The PDK used here is IHP SG13G2 with a modified .lib file: the timing, capacitance and power values were changed, while the .lef, .gds and wire RC files are unchanged. All results below are for the modified .lib, and differ from what the original PDK gives.

[config.mk]
export PLATFORM = ihp-sg13g2
export DESIGN_NAME = qeciphy_status_sync
export DESIGN_NICKNAME = d
export VERILOG_FILES = /design/src/rtl/qeciphy_pkg.sv /design/src/rtl/qeciphy_status_filter_ch.sv /design/src/rtl/qeciphy_status_sync.sv
export SDC_FILE = /design/constraint.sdc
export NUM_CORES = 1
export LEC_CHECK = 0
export BUFFER_PORTS_ARGS = -buffer_cell sg13g2_buf_4
export CORE_UTILIZATION = 46
export DETAILED_ROUTE_END_ITERATION = 8
export LIB_FILES = /design/modified/sg13g2_stdcell_typ_1p20V_25C.lib
export PLACE_DENSITY = 0.82
export SETUP_SLACK_MARGIN = 0.1
export SKIP_CTS_REPAIR_TIMING = 1
export SLEW_MARGIN = 15
export SYNTH_ARGS = -nofsm -noshare
export SYNTH_HDL_FRONTEND = slang
export SYNTH_HIERARCHICAL = 1
export SYNTH_SLANG_ARGS = --single-unit
[constraint.sdc]
create_clock -name dst_clk_i -period 0.8 [get_ports dst_clk_i]
set_input_delay 0.16 -clock dst_clk_i [delete_from_list [all_inputs] [get_ports dst_clk_i]]
set_output_delay 0.16 -clock dst_clk_i [all_outputs]
set_load 0.01 [all_outputs]
[src/rtl/qeciphy_pkg.sv]
// Shared constants and the channel map of the PHY status bank.
package qeciphy_pkg;

  localparam int unsigned QECIPHY_SYNC_STAGES_MIN   = 2;
  localparam int unsigned QECIPHY_FILTER_CYCLES_MIN = 1;
  localparam int unsigned QECIPHY_STATUS_NUM_CH     = 8;

  // Bit positions of the status bank as wired into qeciphy_status_sync.
  typedef enum logic [2:0] {
    GT_RX_RST_DONE       = 3'd0,
    GT_TX_RST_DONE       = 3'd1,
    GT_POWER_GOOD        = 3'd2,
    RX_FAULT_FATAL       = 3'd3,
    RX_RDY               = 3'd4,
    REMOTE_RX_RDY        = 3'd5,
    RX_FIFO_OVERFLOW     = 3'd6,
    RX_DATAPATH_RST_DONE = 3'd7
  } qeciphy_status_ch_e;

  // The stability counter must hold 0..FILTER_CYCLES.
  function automatic int unsigned qeciphy_cnt_width(input int unsigned filter_cycles);
    return (filter_cycles < 1) ? 1 : $clog2(filter_cycles + 1);
  endfunction

endpackage

[src/rtl/qeciphy_status_filter_ch.sv]
// One status channel: flop-chain synchroniser, stability filter, edge pulses and
// an optional sticky change flag (present when QECIPHY_STATUS_SYNC_STICKY_EN is defined).
module qeciphy_status_filter_ch
  import qeciphy_pkg::*;
#(
  parameter int unsigned SYNC_STAGES   = 2,
  parameter int unsigned FILTER_CYCLES = 4,
  parameter logic        RESET_VAL     = 1'b0
) (
  input  logic clk,
  input  logic rst_n,
  input  logic src,
  input  logic sticky_clr,
  output logic status,
  output logic rise,
  output logic fall,
  output logic sticky
);

  localparam int unsigned     CNT_W    = qeciphy_cnt_width(FILTER_CYCLES);
  localparam logic [CNT_W-1:0] CNT_LAST = CNT_W'(FILTER_CYCLES - 1);

  // Only the first stage sees a truly asynchronous input.
  (* ASYNC_REG = "TRUE" *) logic [SYNC_STAGES-1:0] sync_reg;
  logic sync_bit;

  always_ff @(posedge clk or negedge rst_n) begin
    if (!rst_n) begin
      sync_reg <= {SYNC_STAGES{RESET_VAL}};
    end else begin
      sync_reg <= {sync_reg[SYNC_STAGES-2:0], src};
    end
  end

  assign sync_bit = sync_reg[SYNC_STAGES-1];

  logic [CNT_W-1:0] cnt_reg, cnt_next;
  logic             status_reg, status_next;
  logic             rise_reg, rise_next;
  logic             fall_reg, fall_next;

  // Any cycle where the synchronised level agrees with status restarts the count.
  always_comb begin
    cnt_next    = '0;
    status_next = status_reg;
    rise_next   = 1'b0;
    fall_next   = 1'b0;
    if (sync_bit != status_reg) begin
      if (cnt_reg == CNT_LAST) begin
        status_next = sync_bit;
        rise_next   = sync_bit;
        fall_next   = ~sync_bit;
      end else begin
        cnt_next = cnt_reg + CNT_W'(1);
      end
    end
  end

  always_ff @(posedge clk or negedge rst_n) begin
    if (!rst_n) begin
      cnt_reg    <= '0;
      status_reg <= RESET_VAL;
      rise_reg   <= 1'b0;
      fall_reg   <= 1'b0;
    end else begin
      cnt_reg    <= cnt_next;
      status_reg <= status_next;
      rise_reg   <= rise_next;
      fall_reg   <= fall_next;
    end
  end

  assign status = status_reg;
  assign rise   = rise_reg;
  assign fall   = fall_reg;

`ifdef QECIPHY_STATUS_SYNC_STICKY_EN
  logic sticky_reg, sticky_next;

  // A new edge on the same cycle as a clear keeps the flag set.
  always_comb begin
    sticky_next = sticky_reg;
    if (sticky_clr) begin
      sticky_next = 1'b0;
    end
    if (rise_next || fall_next) begin
      sticky_next = 1'b1;
    end
  end

  always_ff @(posedge clk or negedge rst_n) begin
    if (!rst_n) begin
      sticky_reg <= 1'b0;
    end else begin
      sticky_reg <= sticky_next;
    end
  end

  assign sticky = sticky_reg;
`else
  logic unused_sticky_clr;
  assign unused_sticky_clr = sticky_clr;
  assign sticky            = 1'b0;
`endif

endmodule

[src/rtl/qeciphy_status_sync.sv]
// Multi-channel status synchroniser with per-channel stability filter and edge pulses.
// Sticky change flags exist only when QECIPHY_STATUS_SYNC_STICKY_EN is defined.
module qeciphy_status_sync
  import qeciphy_pkg::*;
#(
  parameter int unsigned       NUM_CH        = 8,
  parameter int unsigned       SYNC_STAGES   = 2,
  parameter int unsigned       FILTER_CYCLES = 4,
  parameter logic [NUM_CH-1:0] RESET_VAL     = '0
) (
  input  logic              dst_clk_i,
  input  logic              dst_rst_n_i,
  input  logic [NUM_CH-1:0] src_in_i,
  input  logic [NUM_CH-1:0] sticky_clr_i,
  output logic [NUM_CH-1:0] status_o,
  output logic [NUM_CH-1:0] rise_o,
  output logic [NUM_CH-1:0] fall_o,
  output logic [NUM_CH-1:0] sticky_o
);

  if (NUM_CH < 1) begin : g_bad_num_ch
    $error("qeciphy_status_sync: NUM_CH must be at least 1");
  end

  if (SYNC_STAGES < QECIPHY_SYNC_STAGES_MIN) begin : g_bad_sync_stages
    $error("qeciphy_status_sync: SYNC_STAGES must be at least %0d", QECIPHY_SYNC_STAGES_MIN);
  end

  if (FILTER_CYCLES < QECIPHY_FILTER_CYCLES_MIN) begin : g_bad_filter_cycles
    $error("qeciphy_status_sync: FILTER_CYCLES must be at least %0d", QECIPHY_FILTER_CYCLES_MIN);
  end

  // Channels are independent; no coherency between bits is implied.
  genvar gi;
  for (gi = 0; gi < NUM_CH; gi++) begin : g_ch
    qeciphy_status_filter_ch #(
      .SYNC_STAGES  (SYNC_STAGES),
      .FILTER_CYCLES(FILTER_CYCLES),
      .RESET_VAL    (RESET_VAL[gi])
    ) u_ch (
      .clk       (dst_clk_i),
      .rst_n     (dst_rst_n_i),
      .src       (src_in_i[gi]),
      .sticky_clr(sticky_clr_i[gi]),
      .status    (status_o[gi]),
      .rise      (rise_o[gi]),
      .fall      (fall_o[gi]),
      .sticky    (sticky_o[gi])
    );
  end

endmodule

[ihp-sg13g2_excerpts/config.mk]
# Excerpt of ihp-sg13g2/config.mk
# The design's config.mk overrides what is set with ?=.
export DONT_USE_CELLS += \
sg13g2_lgcp_1 \
sg13g2_sighold \
sg13g2_slgcp_1 \
sg13g2_dfrbp_2
export IO_PLACER_V ?= Metal2
export IO_PLACER_H ?= Metal3
export CORE_MARGIN ?= 17.5
export PLACE_DENSITY ?= 0.65
export MIN_ROUTING_LAYER    ?= Metal2
export MAX_ROUTING_LAYER    ?= Metal5
[ihp-sg13g2_excerpts/tech.lef]
# Excerpt of ihp-sg13g2/lef/sg13g2_tech.lef
LAYER Metal1
  TYPE ROUTING ;
  DIRECTION HORIZONTAL ;
  PITCH 0.42 ;
  WIDTH 0.16 ;
END Metal1
LAYER Metal2
  TYPE ROUTING ;
  DIRECTION VERTICAL ;
  PITCH 0.48 ;
  WIDTH 0.20 ;
END Metal2
LAYER Metal3
  TYPE ROUTING ;
  DIRECTION HORIZONTAL ;
  PITCH 0.42 ;
  WIDTH 0.20 ;
END Metal3
LAYER Metal4
  TYPE ROUTING ;
  DIRECTION VERTICAL ;
  PITCH 0.48 ;
  WIDTH 0.20 ;
END Metal4
LAYER Metal5
  TYPE ROUTING ;
  DIRECTION HORIZONTAL ;
  PITCH 0.42 ;
  WIDTH 0.20 ;
END Metal5
# Excerpt of ihp-sg13g2/lef/sg13g2_stdcell.lef
SITE CoreSite
  CLASS CORE ;
  SIZE 0.48 BY 3.78 ;
END CoreSite
[ihp-sg13g2_excerpts/setRC.tcl]
# Excerpt of ihp-sg13g2/setRC.tcl
# kohm/um and pF/um, for estimates until the routed wires are extracted.
set_layer_rc -layer Metal2 -resistance 2.53519E-03 -capacitance 1.69121E-04
set_layer_rc -layer Metal3 -resistance 1.54329E-03 -capacitance 1.82832E-04
set_layer_rc -layer Metal4 -resistance 6.31424E-04 -capacitance 1.66454E-04
set_layer_rc -layer Metal5 -resistance 6.84051E-04 -capacitance 8.57431E-05
set_wire_rc -signal -resistance 2.07259E-03 -capacitance 1.73072E-04
set_wire_rc -clock -resistance 2.48603E-03 -capacitance 1.44812E-04
[ihp-sg13g2_excerpts/modified/cells.lib]
/* modified .lib: these are not the original PDK's values */
/* Excerpt of the modified library that the flow read. Cells: for some kinds of gate, the type with
   the most instances after synthesis. Some cells of the worst setup path after synthesis are
   included. Delay tables are given for some arcs of that path, cut to the rows and columns near its
   slews and loads. Where several tables fit an arc's edges, the slowest sets its delay; tables that
   set no delay on this path are left out. Further tables are examples, with their first few index
   points only. Other cells, attributes and tables are omitted. */
/* /design/modified/sg13g2_stdcell_typ_1p20V_25C.lib (modified) */
library (sg13g2_stdcell_typ_1p20V_25C) {
  delay_model : table_lookup;
  capacitive_load_unit (1,pf);
  leakage_power_unit : "1pW";
  time_unit : "1ns";
  voltage_unit : "1V";
  input_threshold_pct_fall : 50;
  input_threshold_pct_rise : 50;
  nom_voltage : 1.2;
  output_threshold_pct_fall : 50;
  output_threshold_pct_rise : 50;
  slew_lower_threshold_pct_fall : 20;
  slew_lower_threshold_pct_rise : 20;
  slew_upper_threshold_pct_fall : 80;
  slew_upper_threshold_pct_rise : 80;
  power_lut_template (POWER_7x7ds1) {
    variable_1 : input_transition_time;
    variable_2 : total_output_net_capacitance;
  }
  lu_table_template (TIMING_DELAY_7x7ds1) {
    variable_1 : input_net_transition;
    variable_2 : total_output_net_capacitance;
  }
  power_lut_template (passive_POWER_7x1ds1) {
    variable_1 : input_transition_time;
  }
  cell (sg13g2_and2_1) {
    area : 9.072;
    cell_leakage_power : 192.654;
    pin (X) {
      direction : "output";
      function : "(A*B)";
      max_capacitance : 0.3;
      timing () {
        related_pin : "A";
        timing_sense : positive_unate;
        timing_type : combinational;
        cell_rise (TIMING_DELAY_7x7ds1) {
          index_1 ("0.0186, 0.0966, 0.174");
          index_2 ("0.001, 0.0234, 0.039");
          values ( \
            "0.052375, 0.106715, 0.14124", \
            "0.0778049, 0.132914, 0.167379", \
            "0.0944927, 0.150254, 0.184898" \
          );
        }
      }
    }
    pin (A) {
      direction : "input";
      capacitance : 0.00302565;
      rise_capacitance : 0.0030278;
      fall_capacitance : 0.00302348;
    }
    pin (B) {
      direction : "input";
      capacitance : 0.00301798;
      rise_capacitance : 0.0030815;
      fall_capacitance : 0.00295446;
    }
  }
  cell (sg13g2_buf_1) {
    area : 7.2576;
    cell_leakage_power : 222.84;
    pin (X) {
      direction : "output";
      function : "A";
      max_capacitance : 0.3;
      timing () {
        related_pin : "A";
        timing_sense : positive_unate;
        timing_type : combinational;
        cell_rise (TIMING_DELAY_7x7ds1) {
          index_1 ("0.0186, 0.0966");
          index_2 ("0.001, 0.0234, 0.039");
          values ( \
            "0.0332996, 0.0772611, 0.106457", \
            "0.0555928, 0.0999828, 0.129226" \
          );
        }
      }
    }
    pin (A) {
      direction : "input";
      capacitance : 0.00185598;
      rise_capacitance : 0.00188004;
      fall_capacitance : 0.00183192;
    }
  }
  cell (sg13g2_dfrbpq_1) {
    area : 48.9888;
    cell_leakage_power : 821.931;
    pin (Q) {
      direction : "output";
      function : "IQ";
      max_capacitance : 0.3;
      timing () {
        related_pin : "CLK";
        timing_sense : non_unate;
        timing_type : rising_edge;
        cell_rise (TIMING_DELAY_7x7ds1) {
          index_1 ("0.0186, 0.0966");
          index_2 ("0.001, 0.0234, 0.039");
          values ( \
            "0.104729, 0.148443, 0.177464", \
            "0.129902, 0.174, 0.2031" \
          );
        }
      }
    }
    pin (CLK) {
      direction : "input";
      capacitance : 0.00299125;
      rise_capacitance : 0.0032069;
      fall_capacitance : 0.00273967;
      internal_power () {
        rise_power (passive_POWER_7x1ds1) {
          index_1 ("0.0186, 0.0966");
          values ( \
            "0.0101631, 0.00980766" \
          );
        }
      }
    }
    pin (D) {
      direction : "input";
      capacitance : 0.00153319;
      rise_capacitance : 0.00152229;
      fall_capacitance : 0.0015441;
    }
    pin (RESET_B) {
      direction : "input";
      capacitance : 0.00549359;
      rise_capacitance : 0.00550432;
      fall_capacitance : 0.00548465;
    }
    ff (IQ,IQN) {
      clear : "RESET_B'";
      clocked_on : "CLK";
      next_state : "D";
    }
  }
  cell (sg13g2_inv_1) {
    area : 5.4432;
    cell_leakage_power : 132.937;
    pin (Y) {
      direction : "output";
      function : "!(A)";
      max_capacitance : 0.3;
      timing () {
        related_pin : "A";
        timing_sense : negative_unate;
        timing_type : combinational;
        cell_rise (TIMING_DELAY_7x7ds1) {
          index_1 ("0.0186, 0.0966, 0.174");
          index_2 ("0.001, 0.0234");
          values ( \
            "0.0240607, 0.0993294", \
            "0.0466051, 0.149033", \
            "0.0578674, 0.188405" \
          );
        }
      }
    }
    pin (A) {
      direction : "input";
      capacitance : 0.00329757;
      rise_capacitance : 0.00335708;
      fall_capacitance : 0.00323807;
    }
  }
  cell (sg13g2_mux2_1) {
    area : 18.144;
    cell_leakage_power : 433.557;
    pin (X) {
      direction : "output";
      function : "(!S*A0)+(S*A1)";
      max_capacitance : 0.3;
      timing () {
        related_pin : "S";
        timing_sense : negative_unate;
        timing_type : combinational;
        when : "(A0 * !A1)";
        cell_rise (TIMING_DELAY_7x7ds1) {
          index_1 ("0.0966, 0.174");
          index_2 ("0.001, 0.0234, 0.039");
          values ( \
            "0.0952723, 0.139654, 0.16762", \
            "0.108527, 0.152892, 0.180807" \
          );
        }
      }
    }
    pin (A0) {
      direction : "input";
      capacitance : 0.00333666;
      rise_capacitance : 0.00338761;
      fall_capacitance : 0.0032857;
    }
    pin (A1) {
      direction : "input";
      capacitance : 0.00346153;
      rise_capacitance : 0.00351228;
      fall_capacitance : 0.00341078;
    }
    pin (S) {
      direction : "input";
      capacitance : 0.00606037;
      rise_capacitance : 0.00611591;
      fall_capacitance : 0.00600484;
    }
  }
  cell (sg13g2_nand3b_1) {
    area : 12.7008;
    cell_leakage_power : 192.369;
    pin (Y) {
      direction : "output";
      function : "!(!A_N*B*C)";
      max_capacitance : 0.3;
      timing () {
        related_pin : "B";
        timing_sense : negative_unate;
        timing_type : combinational;
        cell_fall (TIMING_DELAY_7x7ds1) {
          index_1 ("0.0186, 0.0966");
          index_2 ("0.001, 0.0234");
          values ( \
            "0.0545446, 0.186647", \
            "0.0785971, 0.219161" \
          );
        }
      }
    }
    pin (A_N) {
      direction : "input";
      capacitance : 0.00255594;
      rise_capacitance : 0.0025904;
      fall_capacitance : 0.00252148;
    }
    pin (B) {
      direction : "input";
      capacitance : 0.00341905;
      rise_capacitance : 0.00354061;
      fall_capacitance : 0.00329749;
    }
    pin (C) {
      direction : "input";
      capacitance : 0.00343832;
      rise_capacitance : 0.00357782;
      fall_capacitance : 0.00329881;
    }
  }
  cell (sg13g2_nor3_1) {
    area : 9.072;
    cell_leakage_power : 178.758;
    pin (Y) {
      direction : "output";
      function : "!(A+B+C)";
      max_capacitance : 0.3;
      timing () {
        related_pin : "A";
        timing_sense : negative_unate;
        timing_type : combinational;
        cell_rise (TIMING_DELAY_7x7ds1) {
          index_1 ("0.0186, 0.0966, 0.174");
          index_2 ("0.001, 0.0234, 0.039");
          values ( \
            "0.048363, 0.173629, 0.259649", \
            "0.0644742, 0.19088, 0.27717", \
            "0.0742587, 0.20455, 0.290975" \
          );
        }
      }
      internal_power () {
        related_pin : "C";
        rise_power (POWER_7x7ds1) {
          index_1 ("0.0186, 0.0966, 0.174");
          index_2 ("0.001, 0.0234");
          values ( \
            "0.00293777, 0.00326092", \
            "0.00280426, 0.00304875", \
            "0.00292073, 0.0029936" \
          );
        }
      }
    }
    pin (A) {
      direction : "input";
      capacitance : 0.00295076;
      rise_capacitance : 0.00291073;
      fall_capacitance : 0.00299078;
    }
    pin (B) {
      direction : "input";
      capacitance : 0.00296181;
      rise_capacitance : 0.0029524;
      fall_capacitance : 0.00297124;
    }
    pin (C) {
      direction : "input";
      capacitance : 0.00284078;
      rise_capacitance : 0.00291666;
      fall_capacitance : 0.00276491;
    }
  }
  cell (sg13g2_tielo) {
    area : 7.2576;
    cell_leakage_power : 98.3416;
    pin (L_LO) {
      direction : "output";
      function : "0";
    }
  }
  cell (sg13g2_xnor2_1) {
    area : 14.5152;
    cell_leakage_power : 208.401;
    pin (Y) {
      direction : "output";
      function : "!(A^B)";
      max_capacitance : 0.3;
      timing () {
        related_pin : "A";
        timing_sense : non_unate;
        timing_type : combinational;
        cell_rise (TIMING_DELAY_7x7ds1) {
          index_1 ("0.0186, 0.0966, 0.174");
          index_2 ("0.001, 0.0234");
          values ( \
            "0.0505884, 0.173366", \
            "0.0762022, 0.203282", \
            "0.0921139, 0.229121" \
          );
        }
      }
      internal_power () {
        related_pin : "B";
        rise_power (POWER_7x7ds1) {
          index_1 ("0.0186, 0.0966, 0.174");
          index_2 ("0.001, 0.0234");
          values ( \
            "0.00811375, 0.00808003", \
            "0.00776982, 0.00793062", \
            "0.00777551, 0.00794484" \
          );
        }
      }
    }
    pin (A) {
      direction : "input";
      capacitance : 0.00505961;
      rise_capacitance : 0.00508948;
      fall_capacitance : 0.00502974;
    }
    pin (B) {
      direction : "input";
      capacitance : 0.00457948;
      rise_capacitance : 0.00459865;
      fall_capacitance : 0.00456031;
    }
  }
}
(results with the modified .lib)
== Yosys cells after proc, flatten, opt, wreduce, memory -nomap -nowiden ==
Cells that the tools add are included.
Storage, ports and cells
  register bits: 64
  output and inout port bits: 32
  logic and storage cells: 128
Cells by class
  reductions and logical operators: 8
  equal/unequal tests: 16
  bitwise operators: 8
  multiplexer cells: 48
  $add $sub $neg: 8
Operators by type and width (count)
  $mux W3: 16
  $mux W1: 32
  $add A3 B1 Y3 const B: 8
  $eq A3 B2 Y1 const B: 8
  $reduce_and A2 Y1: 8
  $ne A1 B1 Y1: 8
  $not A1 Y1: 8

== Depth between registers and ports, before layout ==
  depth after elaboration: 3
  gate-level depth with buffers: 2

== Hierarchy ==
Netlist, hierarchy kept.
By module, submodules not included
  qeciphy_status_filter_ch: area each 533.4 µm², cells each 23, times used 8

== Least setup slack after synthesis ==
No wires, ideal clock.
  path kind: reg-to-reg
  from: register g_ch[0].u_ch.cnt_reg[0]
  to: register g_ch[0].u_ch.status_reg
  data arrival time: 0.351 ns
  setup time: 0.077 ns
  buffers on the path: 0
  stages on the path, launching flop included: 3
  slack: 0.372 ns
  period minus slack after synthesis: 0.428 ns
  data required time: 0.723 ns
  path through: dfrbpq_1 > nand3b_1 > mux2_1
On the way
  cells in the longest elaborated chain, start to end: 2
RTL lines
  start, declared: line qeciphy_status_filter_ch.sv:37  | logic [CNT_W-1:0] cnt_reg, cnt_next;
  start signal, assigned: line qeciphy_status_filter_ch.sv:66  | cnt_reg <= cnt_next;
  $eq A3 B2 Y1: line qeciphy_status_filter_ch.sv:49  | if (cnt_reg == CNT_LAST) begin
  $reduce_and A2 Y1 (no source line)
  end signal, assigned: line qeciphy_status_filter_ch.sv:67  | status_reg <= status_next;
  end, declared: line qeciphy_status_filter_ch.sv:38  | logic status_reg, status_next;
Every way passes these cells.
A chain may end at the register's enable or synchronous reset.

== Worst setup path after layout ==
  from: register g_ch[5].u_ch.status_reg
  to: output port status_o[5]
RTL lines
  start, declared: line qeciphy_status_filter_ch.sv:38
  start signal, assigned: line qeciphy_status_filter_ch.sv:67
  end, declared: line qeciphy_status_sync.sv:15  | output logic [NUM_CH-1:0] status_o,
No word-level cell between the ends.

== Cells and area after synthesis, for the excerpt's cell types ==
Instances and area
  dfrbpq_1: count 64, total area 3135.3 µm²
  nor3_1: count 24, total area 217.7 µm²
  inv_1: count 24, total area 130.6 µm²
  xnor2_1: count 16, total area 232.2 µm²
  mux2_1: count 8, total area 145.2 µm²
  nand3b_1: count 8, total area 101.6 µm²
  and2_1: count 8, total area 72.6 µm²
  buf_1: count 8, total area 58.1 µm²
  tielo: count 8, total area 58.1 µm²
  other types (1): count 16, total area 116.1 µm²
  all cells: count 184, total area 4267.5 µm²

== Cell delays on the worst setup path before layout ==
No wires, ideal clock.
Start of the path
  path kind: reg-to-reg
  clock arrival at the launching flip-flop: 0.0000 ns
Arcs
  dfrbpq_1: arc CLK->Q, edge in and out rise->rise, input transition 0.0000 ns, fanout 4, load capacitance 0.0142 pF, cell delay 0.1244 ns
  nand3b_1: arc B->Y, edge in and out rise->fall, input transition 0.0454 ns, fanout 3, load capacitance 0.0115 pF, cell delay 0.1263 ns
  mux2_1: arc S->X, edge in and out fall->rise, input transition 0.1184 ns, fanout 1, load capacitance 0.0015 pF, cell delay 0.1000 ns
At the end point
  data arrival time: 0.3507 ns
  data required time: 0.7229 ns
  slack: 0.3722 ns

(results with the modified .lib)
==> impl_metrics.tcl <==
set metrics [dict create \
    ff2ff_path_depth 2 \
    synthCells 184 \
    cts_max_path_buffers 2 \
    rr_startpoint "g_ch[1].u_ch/cnt_reg[0]$_DFF_PN0_" \
    clock-sinks 64 \
    drv_fanout 1 \
    design.core.area_um2 9072 \
    worst_ep_required_time_ns 0.64 \
    crit_buf_inv 1 \
    final-hold-violation-count 0 \
    worstMarginPinSlew_ns 0.1502 \
    cts_buffers 17 \
    drive_gt1_share_pct 21.52 \
    violations "max-fanout violations" \
    p_leak_nw 483.0 \
    root_buffer "buf_4" \
    viasPerCell 5.228 \
    grt.total_usage_pct 4.665 \
    wirelength_um 5203 \
    grt_pass1_wl_um 8409 \
    syn_nets 202 \
    regArea_um2 3135 \
    die_area_um2 17240 \
    outcome "complete, but fails checks" \
    grt_start_max_net_pins 17 \
    grt_pass1_vias 1360 \
    slew_viol_final 0 \
    fin_setup_tns_ns 0 \
    yosysSeqAreaShare_pct 73.47 \
    path_max_fanout 5 \
    antenna_cells 0 \
    n_tap_cell 0 \
    hp-start "src_in_i[5]" \
    path_cells "buf_4" \
    cts_tree "done" \
    die-height_um 131.3 \
    endpoint_kind "primary output" \
    path_delay_family "flip-flops" \
    min_period_ns 0.5811 \
    port_buffers 33 \
    vias 1239 \
    yosys_warnings 11 \
    critPathSlowestCell "dfrbpq_1" \
    fin_area_um2 5162 \
    ys_types 10 \
    num-fill-cells 461 \
    cp-start-kind "flip-flop" \
    min_to "g_ch[5].u_ch/sync_reg[0]$_DFF_PN0_" \
    synth.ff_latch_count 64 \
    placed_area_um2 4770 \
    multi_input_area_um2 885.4 \
    place_hpwl_um 3847 \
    htreeDepth 4 \
    gp_congestion 0.5042 \
    reg2reg_slack_ns 0.32 \
    wl_per_cell_um 21.95 \
    avgSynthCellArea_um2 23.19 \
    min_path_type "primary input to flip-flop" \
    clk_latency_ns 0.19 \
    critPathMaxStageDelay_ns 0.15 \
    initial_core_util_pct 47.04 \
    largest_reg_flops 24 \
    finalClockSkew_ns 0.002715 \
    setup_violations 0 \
    min_path_cells 1 \
    path_class "flip-flop to primary output" \
    die_x_um 131.3 \
    area_growth_pct 20.96 \
    fmax_mhz 1721 \
    drc 0 \
    postRouteAntennaNets 0 \
    finalCritPeriodShare_pct 72.64 \
    slew_headroom_pct 94.01 \
    power_density_nw_per_um2 1706 \
    drt_iter0_drc 64 \
    grt_overflow 0 \
    synthesis.area_um2 4267 \
    clk_pin_slew_worst_paths_ns 0.02 \
    maxCapViolations 0 \
    antenna_found_initial 0 \
    arrival_ns 0.42 \
    first_pass_iters 3 \
    rows 25 \
    ir_worst_vdd_uv 7011 \
    final_nets 257 \
    r2r-end "g_ch[1].u_ch/status$_DFFE_PN0P_" \
    io-pin-count 50 \
    grt_setup_unrepaired "no" \
]
power by group:
group / internal (W) / total (W) / switching, W
Sequential: 0.00476 / 0.00513 / 0.000375
Clock: 0.00170 / 0.00249 / 0.000794
Combinational: 0.000701 / 0.00118 / 0.000483
per-layer routing:
layer   part of all wire (%)  wire length, um  global-route usage [%]
Metal5                     0                0                       0
Metal2                    56             2926                   11.15
Metal4                  0.44               23                       0
Metal3                    43             2252                   7.893
how the worst max path moves through the flow:
| stage | from | end | cells after the start |
|---|---|---|---|
| finish | g_ch[5].u_ch/status$_DFFE_PN0P_ | status_o[5] | 1 |
| global route | g_ch[5].u_ch/status$_DFFE_PN0P_ | status_o[5] | 1 |
| CTS | g_ch[5].u_ch/status$_DFFE_PN0P_ | status_o[5] | 1 |
| detailed placement | dst_rst_n_i | g_ch[0].u_ch/rise$_DFF_PN0_ | 3 |
| global placement | dst_rst_n_i | g_ch[0].u_ch/rise$_DFF_PN0_ | 3 |
| floorplan | g_ch[0].u_ch/cnt_reg[0]$_DFF_PN0_ | g_ch[0].u_ch/status$_DFFE_PN0P_ | 2 |
kinds of logic after synthesis:
family,synth area share (%)
xor gates and xnor gates,5.442
other,1.361
buffers and inverters,4.422
DFF,73.47
and+or+nand+nor,11.90
muxes,3.401
cells in the final DEF (no fill, tap or decap), drive strengths merged:
cell / synthesis / layout
nand3b: 8 / 8
buf: 8 / 61
dfrbpq: 64 / 64
xnor2: 16 / 16
nor2: 16 / 16
mux2: 8 / 8
nor3: 24 / 24
and2: 8 / 8
inv: 24 / 24
tielo: 8 / 8
metrics by stage:
step	power (W)	hold slack (ns)	setup slack, ns	instances	utilization (%)
finish	0.008808	0.02579	0.2189	237	56.90
global route	0.009195	0.0006888	0.1732	237	56.90
CTS	0.008902	0.01165	0.2028	237	56.90
detailed placement	0.006348	0.1227	0.2195	220	52.58
global placement	0.006289	0.1229	0.2284	220	52.58
floorplan	0.005763	0.1221	0.3722	184	-
cells in the mapped netlist:
cell / n / share of area, %
nor3_1: 24 / 5.1
and2_1: 8 / 1.7
mux2_1: 8 / 3.4
nor2_1: 16 / 2.7
xnor2_1: 16 / 5.4
inv_1: 24 / 3.1
dfrbpq_1: 64 / 73
tielo: 8 / 1.4
buf_1: 8 / 1.4
nand3b_1: 8 / 2.4
cell type report:
type                    instances  share of cell area [%]
multi-input cells              80                   17.15
flip-flops and latches         64                   60.74
inverters                      24                   2.531
repair buffers                 44                   10.86
tie cells                       8                   1.125
clock buffers                  17                   7.592
Power figures use the tool's default switching activity.
